**config.mk**
```make
export PLATFORM = ihp-sg13g2
export DESIGN_NAME = anim_sequencer
export DESIGN_NICKNAME = d
export VERILOG_FILES = /design/src/rtl/anim_sequencer.sv
export SDC_FILE = /design/constraint.sdc
export NUM_CORES = 1
export LEC_CHECK = 0
export BUFFER_PORTS_ARGS = -buffer_cell sg13g2_buf_2
export CORE_MARGIN = 20
export CORE_UTILIZATION = 50
export DETAILED_ROUTE_END_ITERATION = 8
export GPL_ROUTABILITY_DRIVEN = 0
export GPL_TIMING_DRIVEN = 1
export PLACE_DENSITY = 0.7
export SLEW_MARGIN = 30
export SYNTH_ARGS = -nofsm -noshare
export SYNTH_HDL_FRONTEND = slang
export SYNTH_SLANG_ARGS = --single-unit
```
**constraint.sdc**
```tcl
create_clock -name clk -period 1.8 [get_ports clk]
set_input_delay 0.09 -clock clk [delete_from_list [all_inputs] [get_ports clk]]
set_output_delay 0.09 -clock clk [all_outputs]
set_load 0.02 [all_outputs]
```
**src/rtl/anim_sequencer.sv**
```systemverilog
// anim_sequencer: per-frame animation controller for the black-hole renderer.
// Detects the vsync rising edge (end of the sync pulse, inside vertical
// blanking), keeps a frame counter and ring scroll phase, and drives the
// wait/fall/land motion of the "UW" text. All outputs move only on frame_tick.
// Optional build macro: ANIM_BOUNCE_EN adds a bounce (RISE state) on hard landings.
//
// state | meaning
// ------+---------------------------------------------------------------
// WAIT  | text parked at TEXT_Y_TOP, counting WAIT_FRAMES ticks
// FALL  | text accelerates downward, velocity capped at VMAX
// LAND  | text resting on TEXT_Y_FLOOR and blinking, counting HOLD_FRAMES
// RISE  | bounce upward with decaying velocity (ANIM_BOUNCE_EN only)
module anim_sequencer #(
  parameter int unsigned TEXT_Y_TOP   = 20,
  parameter int unsigned TEXT_Y_FLOOR = 276,
  parameter int unsigned WAIT_FRAMES  = 256,
  parameter int unsigned HOLD_FRAMES  = 64,
  parameter int unsigned VMAX         = 15
) (
  input  logic        clk,
  input  logic        reset,
  input  logic        vsync,
  input  logic        enable,
  output logic        frame_tick,
  output logic [15:0] frame_cnt,
  output logic [7:0]  ring_phase,
  output logic [9:0]  text_y,
  output logic        text_visible,
  output logic [1:0]  anim_state
);

  typedef enum logic [1:0] {
    ST_WAIT = 2'd0,
    ST_FALL = 2'd1,
    ST_LAND = 2'd2,
    ST_RISE = 2'd3
  } state_t;

  localparam logic [9:0]  Y_TOP     = 10'(TEXT_Y_TOP);
  localparam logic [9:0]  Y_FLOOR   = 10'(TEXT_Y_FLOOR);
  localparam logic [10:0] Y_FLOOR_W = 11'(TEXT_Y_FLOOR);
  localparam logic [15:0] WAIT_LAST = 16'(WAIT_FRAMES - 1);
  localparam logic [15:0] HOLD_LAST = 16'(HOLD_FRAMES - 1);
  localparam logic [5:0]  VEL_MAX   = 6'(VMAX);

  state_t      state;
  logic        vsync_q;
  logic [5:0]  vel;
  logic [15:0] ctr;
  logic        det;
  logic [15:0] cnt_nxt;
  logic [10:0] sum;

  assign det        = vsync & ~vsync_q;
  assign cnt_nxt    = frame_cnt + 16'd1;
  // 11-bit sum so a fast fall past the floor cannot wrap
  assign sum        = {1'b0, text_y} + {5'b0, vel};
  assign anim_state = state;

  // Frame edge detect, counters and motion FSM, all advanced on the frame tick
  always_ff @(posedge clk) begin
    if (reset) begin
      vsync_q      <= 1'b1;
      frame_tick   <= 1'b0;
      frame_cnt    <= '0;
      ring_phase   <= '0;
      text_y       <= Y_TOP;
      text_visible <= 1'b1;
      state        <= ST_WAIT;
      vel          <= '0;
      ctr          <= '0;
    end else begin
      vsync_q    <= vsync;
      frame_tick <= det;
      if (det) begin
        frame_cnt    <= cnt_nxt;
        // blink tracks the new frame count even while frozen in LAND
        text_visible <= (state == ST_LAND) ? ~cnt_nxt[3] : 1'b1;
        if (enable) begin
          ring_phase <= ring_phase + 8'd1;
          case (state)
            ST_WAIT: begin
              if (ctr == WAIT_LAST) begin
                ctr   <= '0;
                vel   <= 6'd1;
                state <= ST_FALL;
              end else begin
                ctr <= ctr + 16'd1;
              end
            end
            ST_FALL: begin
              if (sum >= Y_FLOOR_W) begin
                text_y <= Y_FLOOR;
`ifdef ANIM_BOUNCE_EN
                if (vel >= 6'd4) begin
                  vel   <= vel >> 1;
                  state <= ST_RISE;
                end else begin
                  state        <= ST_LAND;
                  text_visible <= ~cnt_nxt[3];
                end
`else
                state        <= ST_LAND;
                text_visible <= ~cnt_nxt[3];
`endif
              end else begin
                text_y <= sum[9:0];
                vel    <= (vel >= VEL_MAX) ? VEL_MAX : vel + 6'd1;
              end
            end
            ST_LAND: begin
              if (ctr == HOLD_LAST) begin
                ctr          <= '0;
                text_y       <= Y_TOP;
                vel          <= '0;
                state        <= ST_WAIT;
                text_visible <= 1'b1;
              end else begin
                ctr <= ctr + 16'd1;
              end
            end
            ST_RISE: begin
`ifdef ANIM_BOUNCE_EN
              text_y <= text_y - {4'b0, vel};
              if (vel == 6'd1) begin
                vel   <= 6'd1;
                state <= ST_FALL;
              end else begin
                vel <= vel - 6'd1;
              end
`else
              // unreachable in this build; recover to a clean WAIT
              text_y <= Y_TOP;
              vel    <= '0;
              ctr    <= '0;
              state  <= ST_WAIT;
`endif
            end
            default: state <= ST_WAIT;
          endcase
        end
      end
    end
  end

endmodule

```
## Word level (Yosys, flattened, before mapping)

Index checks and enable logic that the tools add are counted.

| word-level totals | value |
|---|---|
| register bits after elaboration | 61 |
| bits in latches | 0 |
| RAM bits | 0 |
| ROM bits | 0 |
| input port bits | 4 |
| output and inout bits | 38 |
| logic and storage cells | 56 |
| memories | 0 |

| cells by class | value |
|---|---|
| add/subtract/negate cells | 5 |
| multipliers | 0 |
| divide/modulo/power cells | 0 |
| $lt $le $gt $ge | 2 |
| eq/ne operators | 9 |
| shift operators | 0 |
| mux-type cells | 20 |
| bitwise logic cells | 3 |
| reduce and logical (&&, ||, !) cells | 8 |

Operators by type and width:

| cell | number |
|---|---|
| $pmux 16 s3 | 1 |
| $add 16x1->16 const B | 2 |
| $mux 16 | 2 |
| $pmux 10 s3 | 1 |
| $mux 6 | 4 |
| $pmux 6 s4 | 1 |
| $mux 10 | 2 |
| $eq 16x6->1 const B | 1 |
| $eq 16x8->1 const B | 1 |
| $add 10x6->11 | 1 |
| $ge 11x9->1 const B | 1 |
| $reduce_and 5->1 | 2 |
| $add 8x1->8 const B | 1 |
| $pmux 2 s4 | 1 |
| $add 6x1->6 const B | 1 |
| $ge 6x4->1 const B | 1 |
| $mux 2 | 3 |
| $ne 2x2->1 const B | 3 |
| $reduce_bool 3->1 | 2 |
| $eq 2x2->1 const B | 2 |
| $mux 1 | 4 |
| $reduce_and 4->1 | 1 |
| $reduce_and 3->1 | 1 |
| $eq 2x1->1 const B | 1 |
| 6 further kinds | 7 |

## Depth between registers and ports, before layout

Gate-level depths: netlist (run 1).

| logic depth | value |
|---|---|
| depth in word-level cells | 6 |
| mapped depth | 9 |
| depth with buffers taken out | 7 |

## Worst setup path before layout (run 1)

OpenSTA, ideal clock, no wires.

| timing | value |
|---|---|
| path kind | register to register |
| from | register text_y[0] |
| to | register vel[1] |
| library setup time | 124 ps |
| arrival time | 1,361 ps |
| slack | 315 ps |
| cell stages (with the launch flop) | 9 |
| buffers on the path | 1 |
| path through | dfrbpq_1 -> a22oi_1 -> or4_1 -> a221oi_1 -> and2_1 -> a221oi_1 -> buf_4 -> a221oi_1 -> nor2_1 |

| on the way | value |
|---|---|
| cells in the longest elaborated chain, start to end | 4 |

RTL lines:

| item | RTL line | source |
|---|---|---|
| start: declaration | 27 | `output logic [9:0] text_y,` |
| start signal: assignment | 107 | `text_y <= sum[9:0];` |
| $add 10x6->11 | 57 | `assign sum = {1'b0, text_y} + {5'b0, vel};` |
| $ge 11x9->1 | 92 | `if (sum >= Y_FLOOR_W) begin` |
| $ne 2x2->1 (no source line) | n/a |  |
| $reduce_and 5->1 (no source line) | n/a |  |
| end signal: assignment | 108 | `vel <= (vel >= VEL_MAX) ? VEL_MAX : vel + 6'd1;` |
| end: declaration | 48 | `logic [5:0] vel;` |

Every way passes these cells.
A chain may end at the register's enable or synchronous reset.

## Worst setup path after layout (run 1)

| timing | value |
|---|---|
| from | register vel[3] |
| to | register vel[2] |

| on the way | value |
|---|---|
| cells in the longest elaborated chain, start to end | 4 |

RTL lines:

| item | RTL line |
|---|---|
| $add 10x6->11 / $ge 6x4->1 (equally long branches) | 57, 108 |
| $ge 11x9->1 / $mux 6 (equally long branches) | 92, 108 |
| $ne 2x2->1 (no source line) / $mux 6 (equally long branches) | n/a |
| $reduce_and 5->1 (no source line) / $pmux 6 s4 (equally long branches) | n/a |

Parallel ways exist; a longest one is shown, timed or not. The select of a mux whose other input is x is not followed.

==> impl_metrics.ini, run 1 <==
[status]
status = finished with violations
violations = max-fanout violations

[sta]
rsz0062_at_grt = no
final.min_clock_period_ps = 1560
drv_fanout = 1
timing.slew.headroom = 0.840
fmax_ghz = 0.643
slew_viol_final = 0
setup_viol = 0
finalCritPeriodShare = 0.864
worst_pin_slew_ps = 400
hold_ws_ps = 43.0
skew_ps = 3.88
finalHoldViolCount = 0
finalSetupTns_ps = 0

[power_and_ir_drop]
power_leakage_nw = 299
power_density_nw_per_um2 = 396
pwr-share-comb = 0.036
p_sw_mw = 0.448
pwr-share-seq = 0.604
sw_frac_of_total = 0.154
p_clk_frac = 0.360
p_int_mw = 2.46
ir_worst_vdd_v = 0.00585

[layout]
diodes = 0
drive_above_1_share = 0.125
areaGrowthSynthToFinish_pct = 21.0
fillerInstances = 625
final_nets = 519

[logic_synthesis]
ys_seq_area_frac = 0.469
ys_types = 36
ys_top_cells_by_area = dfrbpq_1 (47%), nor2_1 (7.7%), xor2_1 (5.5%), xnor2_1 (4.3%), nand3_1 (3.7%)
synthCells = 386
synth_top_area_frac = 0.469
netlist_area_um2 = 6060
syn_area_per_cell_um2 = 15.7
synth_largest_area_cell = dfrbpq_1
synth-seq-cells = 58
ys_warn_count = 1

[detailed_routing]
detail_route.iter0.violations = 159
via_per_inst = 5.58
drc_errors = 0
routedLengthmetal2_um = 5860
dr_wl_metal3_um = 4670
ant_nets = 0
detailroute.wirelength.metal4_um = 296
routed_wl_um = 10800
vias = 2897
wire_per_inst_um = 20.9
first_pass_iters = 4

[critical_path]
critical_path_arrival_ps = 1740
worst-path-max-fanout = 8
slowest_delay_ps = 250
start_kind = flop
crit_family = compound AO/OA/AOI/OAI gates
cp_slowest_cell = dfrbpq_1
crit_buf_inv = 3
endpoint_kind = flop
worstPathRequired_ps = 1980
path_cells = buf_2 > inv_1 > nor3_1 > nor4_2 > a22oi_1 > a221oi_1 > buf_1 > o21ai_1 > a221oi_1
critPathKind = reg -> reg
cpMostUsedCell = a221oi_1

[clocking]
clock-root-buffer = buf_4
clkLatencyLatePin_ps = 320
htreeDepth = 4
cts_setup_buffers = 0
cts_sinks = 58
cts_tree = done
clk_path_buf_depth = 2
cts_made_buffers = 17
clk_pin_slew_ps = 30

[floorplan]
nWellTaps = 0
core_um2 = 11600
pin_count = 42
rows = 28
die-height_um = 150
die-area_um2 = 22500
start_util = 0.521
die_w_um = 150

[global_route]
antenna_found_initial = 0
grt_pass1_vias = 2981
grt_start_max_net_pins = 17
grt_util_all_layers = 0.0695
overflow = 0
grt_first_pass_wirelength_um = 17900

[run]
maxCapViolations = 0

[placed_design]
portBuffers = 40
dp.final_hpwl_um = 8420

[worst_hold_path]
hold_path.class = in -> reg
## power by group through the flow
stage               clock network [mW]  logic (mW)  registers (mW)
global placement                     0      0.0983            1.77
detailed placement                   0      0.0994            1.77
global route                      1.14       0.118            1.76
floorplan                            0      0.0689            1.77
CTS                               1.07       0.102            1.76
finish                            1.05       0.104            1.76
## sequential cells by signal, summed over array words and instances, names as in the netlist
register and count:
anim_state 2, frame_tick 1, vsync_q 1, text_visible 1, text_y 9, ctr 16, vel 4, ring_phase 8
frame_cnt 16
## path summary, 6_finish.rpt
path	startpoint	endpoint	slack, ps	cells after the start
setup / recovery	vel[3]$_SDFFE_PP0P_	vel[2]$_SDFFE_PP0P_	240	9
hold / removal	enable	text_visible$_SDFFE_PP1P_	40	4
setup reg to reg	vel[3]$_SDFFE_PP0P_	vel[2]$_SDFFE_PP0P_	240	9
hold reg to reg	ctr[5]$_SDFFE_PP0P_	ctr[5]$_SDFFE_PP0P_	310	2
## worst reg2reg max path, stage delays in order (launching register included)
cell and delay (ps):
dfrbpq_1 250, buf_2 130, inv_1 70, nor3_1 70, nor4_2 140, a22oi_1 100
a221oi_1 240, buf_1 200, o21ai_1 90, a221oi_1 130
## metrics by stage
stage	area [um2]	util	power, mW	instances	setup WS [ps]
2_1_floorplan	6480	-	1.84	443	315
3_3_place_gp	6880	0.591	1.87	494	271
3_5_place_dp	6880	0.591	1.87	494	250
4_1_cts	7340	0.631	2.93	519	234
5_1_grt	7340	0.631	3.01	519	93.0
6_report	7340	0.631	2.91	519	245
## what timing repair did
| action | 4_1_cts | 5_1_grt |
|---|---|---|
| endpoints found under the setup margin | 0 | 0 |
| gates resized for setup | 0 | 0 |
| endpoints found under the hold margin | 2 | 0 |
| hold buffers | 2 | 0 |
## cell usage in the layout (no fill, tap or decap), drive strengths merged, types with 9 or more instances in the layout
master / instances
dfrbpq: 58
nor2b: 10
nand2: 32
and2: 10
nand2b: 9
a21oi: 13
nor2: 65
xor2: 23
inv: 17
nand3: 25
buf: 87
nor3: 14
xnor2: 18
o21ai: 19
tiehi: 58
## synthesized netlist by cell type (all sizes together)
cell type / count
buf: 19
mux2: 1
o21ai: 19
nor2: 65
a22oi: 8
nor4: 8
nand4: 4
nor3: 14
dfrbpq: 58
tielo: 1
xor2: 23
or4: 1
nand3b: 2
and4: 8
a21oi: 13
inv: 11
nand3: 25
or3: 5
xnor2: 18
a221oi: 7
nor2b: 10
and2: 10
tiehi: 1
a21o: 7
or2: 3
nand2b: 9
nand2: 32
and3: 4
## area by class of cell
cell class / count / area, um2 / area share
multi-input combinational: 296 / 2970 / 0.405
clock inverter: 6 / 32.7 / 0.00445
clock buffer: 17 / 392 / 0.0534
tie: 59 / 428 / 0.0584
inverter: 11 / 59.9 / 0.00816
timing repair buffer: 72 / 615 / 0.0838
sequential: 58 / 2840 / 0.387
## kinds of logic (layout without fill, tap and decap cells)
logic type	Yosys count	in the layout	share of synthesized area
mux	1	1	0.00299
xor+xnor	41	41	0.0981
buf+inv	30	106	0.0395
compound gates	54	54	0.0945
simple gates	200	200	0.294
other cells	2	59	0.00239
flops	58	58	0.469
## routing by layer
layer,part of all wire,global-route usage,vias up
Metal5,0,0,-
Metal4,0.027,0.000623,0
Metal3,0.43,0.113,58
Metal2,0.54,0.171,1269
Metal1,-,-,1570
(Power assumes the default switching activity.)
==> run 2, diff against run 1 <==
- CELL_PAD_IN_SITES_DETAIL_PLACEMENT: default -> 0
- CELL_PAD_IN_SITES_GLOBAL_PLACEMENT: default -> 1
- CORE_ASPECT_RATIO: default -> 0.75
- CORE_UTILIZATION: 50 -> 46
- PLACE_DENSITY: 0.7 -> 0.79
==> run 2 against run 1 <==
Compared with the run above:
- the run still ends with max-fanout violations unresolved
- power up 0.72%
- sequential cell count unchanged
- sequential share of layout area down 0.15 points
- combinational power about the same
- non-clock buffer count up 4
- critical path depth unchanged
- first-iteration DRC count down 11%
- cell count up 0.77%
- register-to-register slack worse by 70 ps
- final area up 0.40%
- routed wire length down 0.35%
- maximum frequency down 4.2%
- highest routed layer is now Metal5
==> impl_metrics.ini, run 2 (synthesis gave the netlist of run 1 again) <==
[power_and_ir_drop]
power_leakage_nw = 348
power_density_nw_per_um2 = 398
ir_worst_vdd_v = 0.0110

[critical_path]
critical_path_arrival_ps = 1790
endpoint_kind = flop
worst-path-max-fanout = 7
worstPathRequired_ps = 1960
critPathKind = reg -> reg
critPathLaunch = text_y[2]$_SDFFE_PP1P_
start_kind = flop
r2r-start = text_y[2]$_SDFFE_PP1P_

[layout]
drive_above_1_share = 0.124
final_common_cell = nor2_1
top_regs = ctr x16, frame_cnt x16, text_y x9
regArea_um2 = 2840
design_area_um2 = 7370
multiInputGateArea_um2 = 2970
final_nets = 523
mostFrequentLayoutCells = nor2_1 (64), dfrbpq_1 (58), tiehi (58)
areaGrowthSynthToFinish_pct = 21.5
diodes = 0
fillerInstances = 704

[clocking]
cts_sinks = 58
clk_pin_slew_ps = 30
cts_made_buffers = 17
clock-root-buffer = buf_4
clk_path_buf_depth = 2
cts_resized = 0
cts_tree = done
htreeDepth = 4
clkLatencyLatePin_ps = 330

[floorplan]
rows = 25
die-area_um2 = 24100
pin_count = 42
core_um2 = 12500
start_util = 0.486
die_w_um = 173
nWellTaps = 0
die-height_um = 139

[placed_design]
portBuffers = 40
place_ws_ps = -30.6
dp.final_hpwl_um = 8330
placed_cell_area_um2 = 6900

[sta]
slew_viol_final = 0
timing.slew.headroom = 0.859
final.setup.worst_slack_ps = 177
setup_viol = 0
finalHoldViolCount = 0
worst_pin_slew_ps = 354
finalCritPeriodShare = 0.902
fmax_ghz = 0.616
skew_ps = 5.04
drv_fanout = 1
final.min_clock_period_ps = 1620
finalSetupTns_ps = 0
rsz0062_at_grt = no

[global_route]
grt_first_pass_wirelength_um = 17100
grt_util_all_layers = 0.0621
overflow = 0
grt_start_max_net_pins = 17
grt_pass1_vias = 2884
antenna_found_initial = 0

[detailed_routing]
ant_nets = 0
vias = 2865
wire_per_inst_um = 20.6
drc_errors = 0
first_pass_iters = 4
via_per_inst = 5.48
routed_wl_um = 10800
detail_route.iter0.violations = 142

[run]
maxCapViolations = 0

[worst_hold_path]
hold_path.class = in -> reg
worstHoldStart = enable

[status]
status = finished with violations
violations = max-fanout violations
[run 2: changes by cell type in the layout (fill, tap and decap cells not counted)]
cell	before	now
buf_1	29	33
[run 2: through the flow]
stage          std cells   util  hold WS [ps]  total power, mW
2_1_floorplan        443      -           199             1.84
3_3_place_gp         497  0.553           235             1.87
3_5_place_dp         497  0.553           251             1.87
4_1_cts              523  0.591          54.4             2.95
5_1_grt              523  0.591          52.4             3.02
6_report             523  0.591          57.5             2.93
[run 2: final cells by class]
| cell class | instances | area share |
|---|---|---|
| Clock buffer | 17 | 0.0532 |
| Clock inverter | 6 | 0.00443 |
| Inverter | 11 | 0.00813 |
| Multi-Input combinational cell | 296 | 0.403 |
| Sequential cell | 58 | 0.386 |
| Tie cell | 59 | 0.0581 |
| Timing Repair Buffer | 76 | 0.0874 |
[run 2: timing repair]
action,CTS,global route
setup buffers,1,0
hold buffers,2,0
endpoints found under the setup margin,1,0
hold endpoints to repair,2,0
[run 2: path summary, 6_finish.rpt]
check,depth (start not counted),to,slack [ps]
max reg2reg,9,vel[2]$_SDFFE_PP0P_,180
max,9,vel[2]$_SDFFE_PP0P_,180
min reg2reg,2,ctr[5]$_SDFFE_PP0P_,300
min,4,text_visible$_SDFFE_PP1P_,60
[run 2: layer usage]
metal	wire length, um	global-route usage	vias up
Metal1	-	-	1579
Metal2	5670	0.148	1237
Metal3	4880	0.105	45
Metal4	221	0	4
Metal5	19	0	-
[run 2: power breakdown]
group	internal [mW]	switching, mW
combinational	0.0349	0.0672
clock	0.678	0.391
sequential	1.75	0.00950
total	2.46	0.468
[run 2: worst max-delay path, stage by stage (launching register included)]
cell      delay (ps)
dfrbpq_1         230
buf_1            130
nor2_1            60
or4_1            180
a221oi_1         180
and2_1           140
a221oi_1          50
buf_1            170
or2_1            140
a221oi_1         190
==> run 3, diff against run 2 <==
- PLACE_DENSITY: 0.79 -> 0.91
==> run 3 against run 2 <==
Compared with the run above:
- the run still ends with max-fanout violations unresolved
- critical path depth shrank 1
- clock skew is essentially flat
- first-iteration DRC count shrank 13%
- routed wire length shrank 1.2%
- register-to-register slack lost 40 ps
- core utilization shrank 0.29 points
==> impl_metrics.ini, run 3 (synthesis gave the netlist of run 1 again) <==
[layout]
top_regs = ctr x16, frame_cnt x16, text_y x9
drive_above_1_share = 0.125
final_common_cell = nor2_1
stdcell_count = 518
areaGrowthSynthToFinish_pct = 20.9
post-route-util = 0.588
mostFrequentLayoutCells = nor2_1 (64), dfrbpq_1 (58), tiehi (58)
final_nets = 518
diodes = 0
design_area_um2 = 7330

[detailed_routing]
wire_per_inst_um = 20.6
drc_errors = 0
dr_wl_metal3_um = 4800
vias = 2808
ant_nets = 0
first_pass_iters = 4
routedLengthmetal2_um = 5740
via_per_inst = 5.42
detail_route.iter0.violations = 123
routed_wl_um = 10700
detailroute.wirelength.metal4_um = 119

[sta]
slew_viol_final = 0
skew_ps = 4.77
final.min_clock_period_ps = 1660
timing.slew.headroom = 0.819
drv_fanout = 1
setup_viol = 0
worst_pin_slew_ps = 453
rsz0062_at_grt = no
final.setup.worst_slack_ps = 140
finalSetupTns_ps = 0
finalCritPeriodShare = 0.922
finalHoldViolCount = 0
fmax_ghz = 0.602

[clocking]
cts_resized = 0
clk_pin_slew_ps = 30
cts_sinks = 58
cts_hold_buffers = 2
cts_setup_buffers = 0
clk_path_buf_depth = 2
clock-root-buffer = buf_4
cts_made_buffers = 17
clkLatencyLatePin_ps = 330
cts_tree = done
htreeDepth = 4

[global_route]
grt_first_pass_wirelength_um = 17000
overflow = 0
antenna_found_initial = 0
grt_start_max_net_pins = 17
grt_pass1_vias = 2920
grt_util_all_layers = 0.0616

[floorplan]
die-height_um = 139
core_um2 = 12500
die_w_um = 173
die-area_um2 = 24100
pin_count = 42
start_util = 0.486
rows = 25
nWellTaps = 0

[critical_path]
endpoint_kind = flop
start_kind = flop
worst-path-max-fanout = 7
critical_path_arrival_ps = 1860
critPathKind = reg -> reg
worstPathRequired_ps = 2000

[placed_design]
place_inst = 493
dp.final_hpwl_um = 8290
portBuffers = 40
place_ws_ps = 189
placed_cell_area_um2 = 6870

[status]
violations = max-fanout violations
status = finished with violations

[power_and_ir_drop]
power_density_nw_per_um2 = 399
power_leakage_nw = 352
ir_worst_vdd_v = 0.00441

[worst_hold_path]
hold_path.class = in -> reg

[run]
maxCapViolations = 0
[run 3: critical path, stage by stage (launching register included)]
cell and delay (ps):
dfrbpq_1 250, a22oi_1 140, nor2_2 160, o21ai_1 80, a21o_1 140, a221oi_1 390
buf_2 210, or3_1 90, nand3_1 70
[run 3: through the flow]
stage / power, mW / hold WS (ps)
CTS: 2.95 / 28.7
detailed placement: 1.87 / 289
finish: 2.93 / 48.1
floorplan: 1.84 / 199
global route: 3.02 / 37.5
global placement: 1.87 / 287
[run 3: final cells by class]
class | instances | area, um2
fillers | 696 | 5140
multi-input cells | 296 | 2970
flip-flops and latches | 58 | 2840
repair buffers | 71 | 608
tie cells | 59 | 428
clock buffers | 17 | 392
inverters | 11 | 59.9
clock inverters | 6 | 32.7
[run 3: metal layers]
layer	GRT usage	part of all wire
Metal2	0.146	0.54
Metal4	0	0.011
Metal3	0.104	0.45
Metal5	0	0
[run 3: final timing paths]
path                                     startpoint                   endpoint  slack [ps]  cells past startpoint
worst max-delay path            vel[1]$_SDFFE_PP0P_        vel[0]$_SDFFE_PP0P_         140                      8
worst min-delay path                         enable  text_visible$_SDFFE_PP1P_          50                      4
worst max register to register  vel[1]$_SDFFE_PP0P_        vel[0]$_SDFFE_PP0P_         140                      8
worst min register to register  ctr[5]$_SDFFE_PP0P_        ctr[5]$_SDFFE_PP0P_         300                      2
[run 3: power breakdown]
group	total (mW)	internal [mW]	switching, mW
registers	1.76	1.75	0.00899
clock network	1.07	0.678	0.389
logic	0.102	0.0345	0.0672
